$ cat src/rtl/raid_pkg.sv
// Shared types for the disk clear/restore sweep controller.
package raid_pkg;

  // Width of a disk index; the array holds at most 2**DISK_W disks.
  localparam int DISK_W = 2;

  typedef enum logic [2:0] {
    IDLE,
    INIT,
    RD,
    WR,
    NEXT,
    DONE
  } state_t;

  // Restore is the reset mode, so it takes encoding 0.
  typedef enum logic {
    MODE_RESTORE = 1'b0,
    MODE_CLEAR   = 1'b1
  } mode_t;

endpackage

$ cat src/rtl/parity_accum.sv
// XOR parity accumulator: synchronous load-zero, accumulate on enable.
module parity_accum #(
  parameter int DATA_W = 32
) (
  input  logic              clk,
  input  logic              n_rst,
  input  logic              clr,
  input  logic              en,
  input  logic [DATA_W-1:0] din,
  output logic [DATA_W-1:0] acc
);

  // Clear wins over accumulate so a new block always starts from zero.
  // NOTE: sequential state uses non-blocking (<=) so every flop samples
  // pre-edge values regardless of block evaluation order.
  always_ff @(posedge clk or negedge n_rst) begin
    if (!n_rst) begin
      acc <= '0;
    end else if (clr) begin
      acc <= '0;
    end else if (en) begin
      acc <= acc ^ din;
    end
  end

endmodule

$ cat src/rtl/disk_rebuild_ctrl.sv
// Sweep controller for disk clear and disk restore. Drives the external
// block counter (enable/clear) and uses its count as the block address.
// Restore: read every surviving disk, XOR the words, write the parity to the
// target disk. Clear: write zeros to the target disk.
module disk_rebuild_ctrl
  import raid_pkg::*;
#(
  parameter int NUM_DISKS = 4,
  parameter int DATA_W    = 32,
  parameter int BLK_W     = 11
) (
  input  logic              clk,
  input  logic              n_rst,
  input  logic              start_restore,
  input  logic              start_clear,
  input  logic [DISK_W-1:0] tgt_disk,
  input  logic              abort,
  input  logic [BLK_W-1:0]  block_no,
  input  logic              blk_rollover,
  output logic              cnt_enable,
  output logic              cnt_clear,
  output logic              rd_req,
  output logic [DISK_W-1:0] rd_disk,
  output logic [BLK_W-1:0]  rd_addr,
  input  logic              rd_ack,
  input  logic [DATA_W-1:0] rd_data,
  output logic              wr_req,
  output logic [DISK_W-1:0] wr_disk,
  output logic [BLK_W-1:0]  wr_addr,
  output logic [DATA_W-1:0] wr_data,
  input  logic              wr_ack,
  output logic              busy,
  output logic              done,
  output logic              err
);

  state_t              state;
  mode_t               mode_q;
  logic [DISK_W-1:0]   tgt_q;
  logic [DATA_W-1:0]   acc;
  logic                acc_clr;
  logic                acc_en;
  logic [DISK_W:0]     nx_src;
  logic                src_last;
  logic [DISK_W-1:0]   first_src;

  // Next surviving disk after cur, skipping the target; one extra bit so
  // running past the last disk is visible.
  function automatic logic [DISK_W:0] next_src(input logic [DISK_W:0]   cur,
                                               input logic [DISK_W-1:0] tgt);
    logic [DISK_W:0] n;
    n = cur + 1'b1;
    if (n == {1'b0, tgt}) n = n + 1'b1;
    return n;
  endfunction

  // Source sequencing: first survivor and successor of the current one.
  // NOTE: every always_comb output gets a default first so no path can
  // leave it unassigned and infer a latch.
  always_comb begin
    first_src = '0;
    if (tgt_q == '0) first_src = DISK_W'(1);
    nx_src   = next_src({1'b0, rd_disk}, tgt_q);
    src_last = (int'(nx_src) >= NUM_DISKS);
  end

  // Accumulator restarts at sweep start and between blocks; an aborted read
  // never reaches it.
  assign acc_clr = (state == INIT) || (state == NEXT);
  assign acc_en  = (state == RD) && rd_req && rd_ack && !abort;

  parity_accum #(.DATA_W(DATA_W)) u_parity_accum (
    .clk   (clk),
    .n_rst (n_rst),
    .clr   (acc_clr),
    .en    (acc_en),
    .din   (rd_data),
    .acc   (acc)
  );

  // Addresses follow the counter directly; it only moves during NEXT, so
  // they are stable for the whole life of a request.
  assign rd_addr = rd_req ? block_no : '0;
  assign wr_addr = wr_req ? block_no : '0;
  assign wr_disk = wr_req ? tgt_q : '0;
  assign wr_data = (wr_req && mode_q == MODE_RESTORE) ? acc : '0;

  // Sweep FSM with registered requests, counter strobes and status pulses.
  always_ff @(posedge clk or negedge n_rst) begin
    if (!n_rst) begin
      state      <= IDLE;
      mode_q     <= MODE_RESTORE;
      tgt_q      <= '0;
      busy       <= 1'b0;
      done       <= 1'b0;
      err        <= 1'b0;
      cnt_enable <= 1'b0;
      cnt_clear  <= 1'b0;
      rd_req     <= 1'b0;
      rd_disk    <= '0;
      wr_req     <= 1'b0;
    end else begin
      cnt_enable <= 1'b0;
      cnt_clear  <= 1'b0;
      done       <= 1'b0;
      err        <= 1'b0;
      if (abort && state != IDLE) begin
        // Abort beats any same-cycle ack: nothing is accumulated or counted.
        state   <= IDLE;
        busy    <= 1'b0;
        rd_req  <= 1'b0;
        rd_disk <= '0;
        wr_req  <= 1'b0;
        err     <= 1'b1;
      end else begin
        case (state)
          IDLE: begin
            if (start_restore || start_clear) begin
              tgt_q  <= tgt_disk;
              mode_q <= start_restore ? MODE_RESTORE : MODE_CLEAR;
              if (int'(tgt_disk) >= NUM_DISKS) begin
                err <= 1'b1;
              end else begin
                state     <= INIT;
                busy      <= 1'b1;
                cnt_clear <= 1'b1;
              end
            end
          end
          INIT: begin
            if (mode_q == MODE_RESTORE) begin
              state   <= RD;
              rd_req  <= 1'b1;
              rd_disk <= first_src;
            end else begin
              state  <= WR;
              wr_req <= 1'b1;
            end
          end
          RD: begin
            // rd_req stays up across sources; only rd_disk moves.
            if (rd_req && rd_ack) begin
              if (src_last) begin
                state   <= WR;
                rd_req  <= 1'b0;
                rd_disk <= '0;
                wr_req  <= 1'b1;
              end else begin
                rd_disk <= nx_src[DISK_W-1:0];
              end
            end
          end
          WR: begin
            // blk_rollover cannot change before NEXT, so deciding the advance
            // here puts the cnt_enable pulse inside NEXT and the counter has
            // moved by the time the next block's request rises.
            if (wr_req && wr_ack) begin
              state      <= NEXT;
              wr_req     <= 1'b0;
              cnt_enable <= !blk_rollover;
            end
          end
          NEXT: begin
            if (blk_rollover) begin
              state <= DONE;
              done  <= 1'b1;
            end else if (mode_q == MODE_RESTORE) begin
              state   <= RD;
              rd_req  <= 1'b1;
              rd_disk <= first_src;
            end else begin
              state  <= WR;
              wr_req <= 1'b1;
            end
          end
          DONE: begin
            state <= IDLE;
            busy  <= 1'b0;
          end
          default: state <= IDLE;
        endcase
      end
    end
  end

endmodule

$ cat config.mk
export PLATFORM = asap7
export DESIGN_NAME = disk_rebuild_ctrl
export DESIGN_NICKNAME = d
export VERILOG_FILES = /design/src/rtl/raid_pkg.sv /design/src/rtl/parity_accum.sv /design/src/rtl/disk_rebuild_ctrl.sv
export SDC_FILE = /design/constraint.sdc
export NUM_CORES = 1
export LEC_CHECK = 0
export BUFFER_PORTS_ARGS = -buffer_cell BUFx2_ASAP7_75t_R
export CELL_PAD_IN_SITES_DETAIL_PLACEMENT = 2
export CELL_PAD_IN_SITES_GLOBAL_PLACEMENT = 2
export CORE_MARGIN = 1
export CORE_UTILIZATION = 32
export CORNER = BC
export DETAILED_ROUTE_END_ITERATION = 8
export GPL_ROUTABILITY_DRIVEN = 1
export GPL_TIMING_DRIVEN = 0
export PLACE_DENSITY_LB_ADDON = 0.08
export SLEW_MARGIN = 20
export SYNTH_ARGS = -nofsm -noshare
export SYNTH_HDL_FRONTEND = slang
export SYNTH_HIERARCHICAL = 1
export SYNTH_MINIMUM_KEEP_SIZE = 0
export SYNTH_SLANG_ARGS = --single-unit
export TNS_END_PERCENT = 30
$ cat constraint.sdc
# times in ps, capacitances in fF
create_clock -name clk -period 200 [get_ports clk]
set_input_delay 30 -clock clk [delete_from_list [all_inputs] [get_ports clk]]
set_output_delay 30 -clock clk [all_outputs]
set_load 2 [all_outputs]
* Word-level counts from Yosys, hierarchy flattened *
Cells that the tools add are included.

cells by class
  add/subtract/negate cells = 2
  magnitude comparators = 1
  equality and inequality tests = 11
  mux-type cells = 49
  bitwise operators = 3
  reduce and logical (&&, ||, !) cells = 24

operator list
  operator             number
  $mux 32              3
  $xor 32x32->32       1
  $mux 1               26
  $mux 11              2
  $mux 3               7
  $pmux 3 s5           1
  $mux 2               6
  $reduce_and 4->1     2
  $logic_and 1x1->1    7
  $eq 3x2->1 const B   2
  $eq 3x3->1 const B   2
  $ne 3x2->1 const B   2
  $ne 3x3->1 const B   2
  $pmux 2 s3           1
  $reduce_and 3->1     2
  $reduce_bool 3->1    2
  $reduce_and 5->1     1
  $reduce_bool 5->1    1
  $pmux 1 s4           1
  $reduce_bool 4->1    1
  $add 2x1->3 const B  1
  $add 3x1->3 const B  1
  $eq 3x1->1 const B   1
  $eq 3x2->1           1
  other kinds (11)     14

word-level totals
  register bits = 47
  input port bits = 53
  output and inout bits = 65
  logic and storage cells = 102

* Logic depth before layout (Yosys ltp) *
Gate-level depths: netlist of the first run.

  word-level depth = 8
  mapped depth = 8
  depth with buffers taken out = 5

* By module *
The synthesis of the first run kept the hierarchy.

by module, submodules not included
  module             times used  cells each  area each (µm²)  seq. area each (µm²)
  parity_accum       1           172         24.596           12.131
  disk_rebuild_ctrl  1           172         19.712           5.686

* Least setup slack after synthesis of the first run *
Ideal clock, no wire load.

  path kind = register to register
  from = register state[1]
  to = register u_parity_accum.acc[21]
  setup time = 14.7 ps
  data arrival time = 175.1 ps
  data required time = 185.3 ps
  setup slack = 10.3 ps
  cell stages (with the launch flop) = 9
  buffers on the path = 3
  clock period less this slack = 189.7 ps
  cells stage by stage = DFFASRHQNx1 BUFx6f NOR2x1 AND2x2 AND3x1 BUFx6f BUFx6f AND3x1 OA21x2

between the ends
  cells in the longest elaborated chain, start to end = 5
  elaborated cells between the ends (all ways) = 9
  those cells by class = eq/ne: 3; mux: 1; reduce/logical: 5

ends and longest elaborated chain
  element                             line                      RTL
  start: declaration                  disk_rebuild_ctrl.sv:37   state_t state;
  start signal: assignment            disk_rebuild_ctrl.sv:91   state <= IDLE;
  start signal: assignment            disk_rebuild_ctrl.sv:109  state <= IDLE;
  start signal: assignment            disk_rebuild_ctrl.sv:124  state <= INIT;
  $eq 3x2->1                          disk_rebuild_ctrl.sv:70   assign acc_en = (state == RD) && rd_req && rd_ack && !abort;
  $logic_and 1x1->1 (3 in a row)      disk_rebuild_ctrl.sv:70
  named net acc_en                    disk_rebuild_ctrl.sv:42   logic acc_en;
  $reduce_bool 2->1 (no source line)  -
  end signal: assignment              parity_accum.sv:22        acc <= acc ^ din;
  end: declaration                    parity_accum.sv:10        output logic [DATA_W-1:0] acc

The timed path passes the listed nets, and every way through them passes these cells.
A chain may end at the register's enable or synchronous reset.

* Final worst setup path of the first run *
  from = register state[2]
  to = register u_parity_accum.acc[10]

Same word-level chain as after synthesis.

==> results of run 1 <==
==> critical path: stages (launching register included) <==
cell         delay (ps)
DFFASRHQNx1          44
BUFx6f               16
AND2x4               16
AND2x4               16
AND3x4               23
BUFx12f              15
BUFx4f               17
AND3x1               18
OA21x2               15
==> layout by cell type (no fill, tap or decap), types with 2 or more instances in the layout <==
master | synthesis | final
AND4x1 | 2 | 2
OA21x2 | 39 | 39
BUFx3 | 1 | 45
BUFx2 | 13 | 92
NAND2x1 | 6 | 6
OAI21x1 | 3 | 3
AND2x2 | 28 | 27
AND3x1 | 68 | 66
AOI21x1 | 33 | 33
INVx2 | 1 | 2
BUFx4 | 0 | 5
OA211x2 | 4 | 4
AO21x1 | 8 | 8
BUFx4f | 2 | 7
BUFx6f | 9 | 12
NOR2x1 | 10 | 9
AO22x1 | 3 | 3
AND2x4 | 1 | 2
OR3x1 | 4 | 4
INVx1 | 50 | 48
TIEHIx1 | 2 | 47
DFFASRHQNx1 | 47 | 47
BUFx12f | 0 | 7
==> layout make-up <==
cell class                 count  area share
tie                           47      0.0328
tap                           86      0.0400
sequential                    47       0.285
inverter                      51      0.0377
timing repair buffer         138       0.176
buffer                        25      0.0645
multi-input combinational    219       0.349
clock buffer                   7      0.0147
clock inverter                 1     0.00116
==> flip-flops by register name, summed over array words and instances (netlist names) <==
register,count
busy,1
cnt_clear,1
cnt_enable,1
done,1
err,1
mode_q,1
rd_disk,2
rd_req,1
state,3
tgt_q,2
u_parity_accum/acc,32
wr_req,1
==> stage by stage <==
| stage | hold WS (ps) | cell area (µm²) | setup slack, ps | setup TNS, ps | instances |
|---|---|---|---|---|---|
| finish | 3.66 | 62.6 | 2.03 | 0 | 621 |
| global route | 2.40 | 62.6 | -4.25 | -84.5 | 621 |
| CTS | 3.12 | 60.0 | 0.0241 | 0 | 610 |
| detailed placement | 40.7 | 57.3 | -3.38 | -71.7 | 592 |
| global placement | 40.3 | 57.3 | -3.38 | -72.5 | 592 |
| floorplan | 13.1 | 46.3 | 10.3 | 0 | 389 |
==> power by group <==
part           internal (µW)  switching, µW  total (µW)
clock                    119            126         245
combinational            592            598        1190
sequential               353           68.6         422
total                   1060            792        1860
==> cell families after synthesis <==
family | count (synthesis) | share of synthesized area
other | 2 | 0.00197
DFF | 47 | 0.402
AOI/OAI and AO/OA | 96 | 0.240
buffers and inverters | 76 | 0.109
and+or+nand+nor | 123 | 0.247
==> per-layer routing <==
metal | global-route usage | routed length (µm)
M2 | 0.176 | 518
M3 | 0.172 | 638
M4 | 0.0296 | 88
M5 | 0.0303 | 67
M6 | 0 | 0
M7 | 0 | 0
==> worst max path at each step <==
| stage | endpoint | slack [ps] | depth (start not counted) |
|---|---|---|---|
| detailed placement | u_parity_accum/acc[5]$_DFFE_PN0P_ | -3 | 8 |
| global route | wr_data[26] | -4 | 5 |
| floorplan | u_parity_accum/acc[21]$_DFFE_PN0P_ | 10 | 8 |
| finish | u_parity_accum/acc[10]$_DFFE_PN0P_ | 2 | 8 |
| CTS | wr_data[15] | 0.02 | 5 |
| global placement | u_parity_accum/acc[20]$_DFFE_PN0P_ | -3 | 8 |
==> timing repair <==
item                                   CTS  global route
gates resized for setup                 27            56
endpoints found under the hold margin    3             0
pin swaps                                1             1
setup buffers                            6             8
cloned                                   1             3
hold buffers                             3             0
setup endpoints to repair               81            82
==> flow_metrics.py, run 1 <==
metrics = {
    "timing": {
        "maxSlewViolCount": 0,
        "setup_viol": 0,
        "tightest_slew_ps": 173,
        "fin_crit_sh": 0.990,
        "layout_min_cycle_time_ps": 198,
        "rsz0062_at_grt": "true",
        "fmax_mhz": 5050,
        "hold_viol": 0,
        "timing.slew.headroom": 0.458,
        "finClkSkew_ps": 2.75,
    },
    "yosys": {
        "synthesis.area_um2": 44.3,
        "synth-main-ff-cell": "DFFASRHQNx1",
        "synth_cells": 344,
        "ys_top_cells_by_count": "AND3x1, INVx1, DFFASRHQNx1",
        "yosys_warnings": 33,
        "ys_seq_area_frac": 0.402,
        "synth_cell_type_count": 30,
        "syn_avg_cell_area_um2": 0.129,
        "ys_async_sr_fraction": 1.00,
        "ys_ff_latch": 47,
        "synth.top_cells.by_area": "DFFASRHQNx1, AND3x1, OA21x2",
        "synth_top_area_frac": 0.402,
        "synth.most_common_cell": "AND3x1",
        "yosys.area.top_type": "DFFASRHQNx1",
    },
    "clocking": {
        "clockBufferDepth": 2,
        "cts_tree": "built",
        "cts-root-buf": "BUFx4",
        "cts.clk_slew.worst_paths_ps": 21,
        "cts_buffers": 5,
        "cts-htree-levels": 2,
        "clkLatencyLatePin_ps": 44,
        "numClockSinks": 47,
    },
    "hold_path": {
        "hold_path.class": "in2reg",
        "min_from": "start_restore",
        "whs_path_depth": 3,
        "min_to": "mode_q$_DFFE_PN0P_",
    },
    "setup_path": {
        "critical_path_class": "reg2reg",
        "crit_path_max_fanout": 7,
        "r2r_end": "u_parity_accum/acc[10]$_DFFE_PN0P_",
        "r2r_setup_slack_ps": 2,
        "ff2ff_path_depth": 8,
        "critPathArrivalTime_ps": 231,
        "critPathLaunchType": "flip-flop",
        "endpoint_kind": "flip-flop",
        "cp-startpoint": "state[2]$_DFFE_PN0P_",
        "cp.required_ps": 233,
        "reg2reg_from": "state[2]$_DFFE_PN0P_",
    },
    "route": {
        "dr.pass1.iters": 4,
        "wl_mm": 1.31,
        "drt_iter0_drc": 88,
        "drc": 0,
        "postRouteAntennaNets": 0,
        "via_per_inst": 6.26,
        "wl_per_cell_um": 2.11,
        "vias": 3890,
    },
    "power": {
        "vdd_ir_drop_max_mv": 8.62,
        "totalPowerFinal_uw": 1860,
        "power_leakage_uw": 0.0365,
        "power_density_nw_per_um2": 29600,
    },
    "layout": {
        "drive_gt1_frac": 0.473,
        "multi_input_area_um2": 21.8,
        "layout.nets": 587,
        "final_util": 0.460,
        "area_growth_pct": 41.3,
        "antenna_cells": 0,
        "final-seq-area_um2": 17.8,
        "n_fill_cell": 971,
    },
    "placement": {
        "dp_hpwl_um": 965,
        "place_congestion": 0.546,
        "port_buffers": 117,
    },
    "run": {
        "cap_violations": 0,
    },
    "floorplanning": {
        "die_h_um": 13.8,
        "start_util": 0.326,
        "boundaryPins": 118,
        "design.die.area_um2": 190,
        "coreArea_um2": 136,
        "fp.dieW_um": 13.8,
        "rows": 43,
    },
    "grt": {
        "grt_overflow": 0,
        "grt_pass1_wl_mm": 2.02,
        "grt_use_total": 0.0835,
        "grt_pass1_vias": 4036,
        "grt_max_degree": 48,
    },
    "outcome": {
        "status": "finished, final reports clean",
    },
}
(Power assumes the default switching activity.)
==> run 2: changes to the inputs <==
--- a/config.mk
+++ b/config.mk
@@ -10,5 +10,5 @@
 export CELL_PAD_IN_SITES_GLOBAL_PLACEMENT = 2
 export CORE_MARGIN = 1
-export CORE_UTILIZATION = 32
+export CORE_UTILIZATION = 34
 export CORNER = BC
 export DETAILED_ROUTE_END_ITERATION = 8
==> constraint.sdc (replaced) <==
# times in ps, capacitances in fF
create_clock -name clk -period 244 [get_ports clk]
set_input_delay 61 -clock clk [delete_from_list [all_inputs] [get_ports clk]]
set_output_delay 61 -clock clk [all_outputs]
set_load 2 [all_outputs]
==> flow_metrics.py, run 2 (synthesis gave the netlist of run 1 again) <==
metrics = {
    "outcome": {
        "status": "finished, final reports clean",
    },
    "route": {
        "drt_iter0_drc": 88,
        "wl_mm": 1.22,
        "postRouteAntennaNets": 0,
        "vias": 3809,
        "dr.pass1.iters": 2,
        "drc": 0,
        "via_per_inst": 6.40,
        "wl_per_cell_um": 2.04,
    },
    "layout": {
        "layout_common_cells": "BUFx2, AND3x1, INVx1",
        "antenna_cells": 0,
        "n_fill_cell": 924,
        "instances_no_fill": 595,
        "largest_reg_flops": 32,
        "layout.nets": 566,
        "layout_commonest_cell": "BUFx2",
        "drive_gt1_frac": 0.442,
        "reg_top3": "u_parity_accum/acc x32, state x3",
        "largest_register": "u_parity_accum/acc",
        "area_growth_pct": 31.3,
    },
    "grt": {
        "grt_pass1_vias": 3843,
        "grt_pass1_wl_mm": 1.91,
        "grt_use_total": 0.0837,
        "grt_overflow": 0,
        "grt_max_degree": 48,
    },
    "clocking": {
        "clockBufferDepth": 2,
        "cts_resized": 10,
        "cts-root-buf": "BUFx4",
        "clkLatencyLatePin_ps": 43,
        "cts_tree": "built",
        "cts.clk_slew.worst_paths_ps": 20,
        "cts_setup_buffers": 0,
        "cts_buffers": 5,
        "cts-htree-levels": 2,
        "cts_hold_buf": 0,
        "numClockSinks": 47,
    },
    "placement": {
        "placed_cells": 588,
        "place_congestion": 0.548,
        "dp_hpwl_um": 957,
        "port_buffers": 117,
        "dp_worst_setup_slack_ps": 20.0,
    },
    "floorplanning": {
        "fp.dieW_um": 13.4,
        "design.die.area_um2": 180,
        "die_h_um": 13.4,
        "boundaryPins": 118,
        "rows": 41,
        "coreArea_um2": 126,
        "start_util": 0.353,
    },
    "setup_path": {
        "critPathArrivalTime_ps": 180,
        "ff2ff_path_depth": 8,
        "reg2reg_from": "state[1]$_DFFE_PN0P_",
        "r2r_setup_slack_ps": 33,
        "endpoint_kind": "output pin",
        "critPathLaunchType": "flip-flop",
        "r2r_end": "u_parity_accum/acc[17]$_DFFE_PN0P_",
        "crit_path_max_fanout": 10,
        "cp-startpoint": "mode_q$_DFFE_PN0P_",
        "cp.required_ps": 183,
        "critical_path_class": "reg2out",
    },
    "power": {
        "power_density_nw_per_um2": 22900,
        "combPwrFrac": 0.627,
        "power_leakage_uw": 0.0309,
        "clkPwrFrac": 0.114,
        "internal-power_uw": 729,
        "vdd_ir_drop_max_mv": 5.17,
        "switching_share": 0.453,
        "p_switching_uw": 604,
        "p_seq_frac": 0.259,
    },
    "timing": {
        "layout_min_cycle_time_ps": 241,
        "timing.slew.headroom": 0.473,
        "setup_viol": 0,
        "worst_slack_ps": 3.41,
        "tightest_slew_ps": 169,
        "fin_crit_sh": 0.986,
        "maxSlewViolCount": 0,
        "fmax_mhz": 4160,
        "rsz0062_at_grt": "true",
        "finClkSkew_ps": 2.57,
        "hold_viol": 0,
    },
    "hold_path": {
        "whs_path_depth": 2,
        "hold_path.class": "in2reg",
        "min_from": "start_restore",
        "min_to": "mode_q$_DFFE_PN0P_",
    },
    "run": {
        "cap_violations": 0,
    },
}
-- run 2: cell count changes in the layout (fill, tap and decap cells not counted), moves of 2 or more --
cell,previous run,this run
BUFx4f,7,4
BUFx12f,7,0
AND3x1,66,68
BUFx2,92,126
BUFx3,45,2
-- run 2: area by class of cell --
class                      count  area, µm²  area share
clock buffer                   6      0.583      0.0100
inverter                      51       2.32      0.0398
clock inverter                 1     0.0729     0.00125
timing repair buffer         117       8.53       0.147
multi-input combinational    219       21.6       0.371
tie                           47       2.06      0.0353
sequential                    47       17.8       0.306
buffer                        25       2.83      0.0486
tap                           82       2.39      0.0411
-- run 2: worst max path at each step --
| stage | end |
|---|---|
| 6_report | wr_data[19] |
| 5_1_grt | wr_data[21] |
| 4_1_cts | wr_data[19] |
| 3_5_place_dp | wr_data[26] |
| 3_3_place_gp | wr_data[30] |
| 2_1_floorplan | wr_data[0] |
-- run 2: critical path, cell delays in order, from the launching register on --
cell         delay [ps]
DFFASRHQNx1          41
BUFx2                25
BUFx2                29
AND3x1               22
BUFx2                15
-- run 2: per-layer routing --
layer,vias up,track usage,wire length (µm)
M1,1440,-,-
M5,0,0.0321,69
M3,199,0.167,574
M6,0,0,0
M7,-,0,0
M4,73,0.0317,93
M2,2097,0.180,479
-- run 2: through the flow --
| step | hold slack, ps | utilization | cell area [µm²] | setup TNS [ps] | power (µW) |
|---|---|---|---|---|---|
| 2_1_floorplan | 44.1 | - | 46.3 | 0 | 969 |
| 6_report | 23.6 | 0.463 | 58.2 | 0 | 1330 |
| 3_5_place_dp | 54.8 | 0.456 | 57.2 | 0 | 1170 |
| 3_3_place_gp | 54.2 | 0.456 | 57.2 | 0 | 1160 |
| 4_1_cts | 22.4 | 0.462 | 58.0 | 0 | 1340 |
| 5_1_grt | 21.5 | 0.463 | 58.2 | -42.7 | 1400 |
-- run 2: power by group through the flow --
| stage | Clock, µW | Sequential (µW) | Combinational (µW) |
|---|---|---|---|
| global placement | 0 | 349 | 812 |
| global route | 163 | 350 | 884 |
| detailed placement | 0 | 351 | 821 |
| CTS | 155 | 344 | 838 |
| floorplan | 0 | 343 | 625 |
| finish | 152 | 345 | 837 |
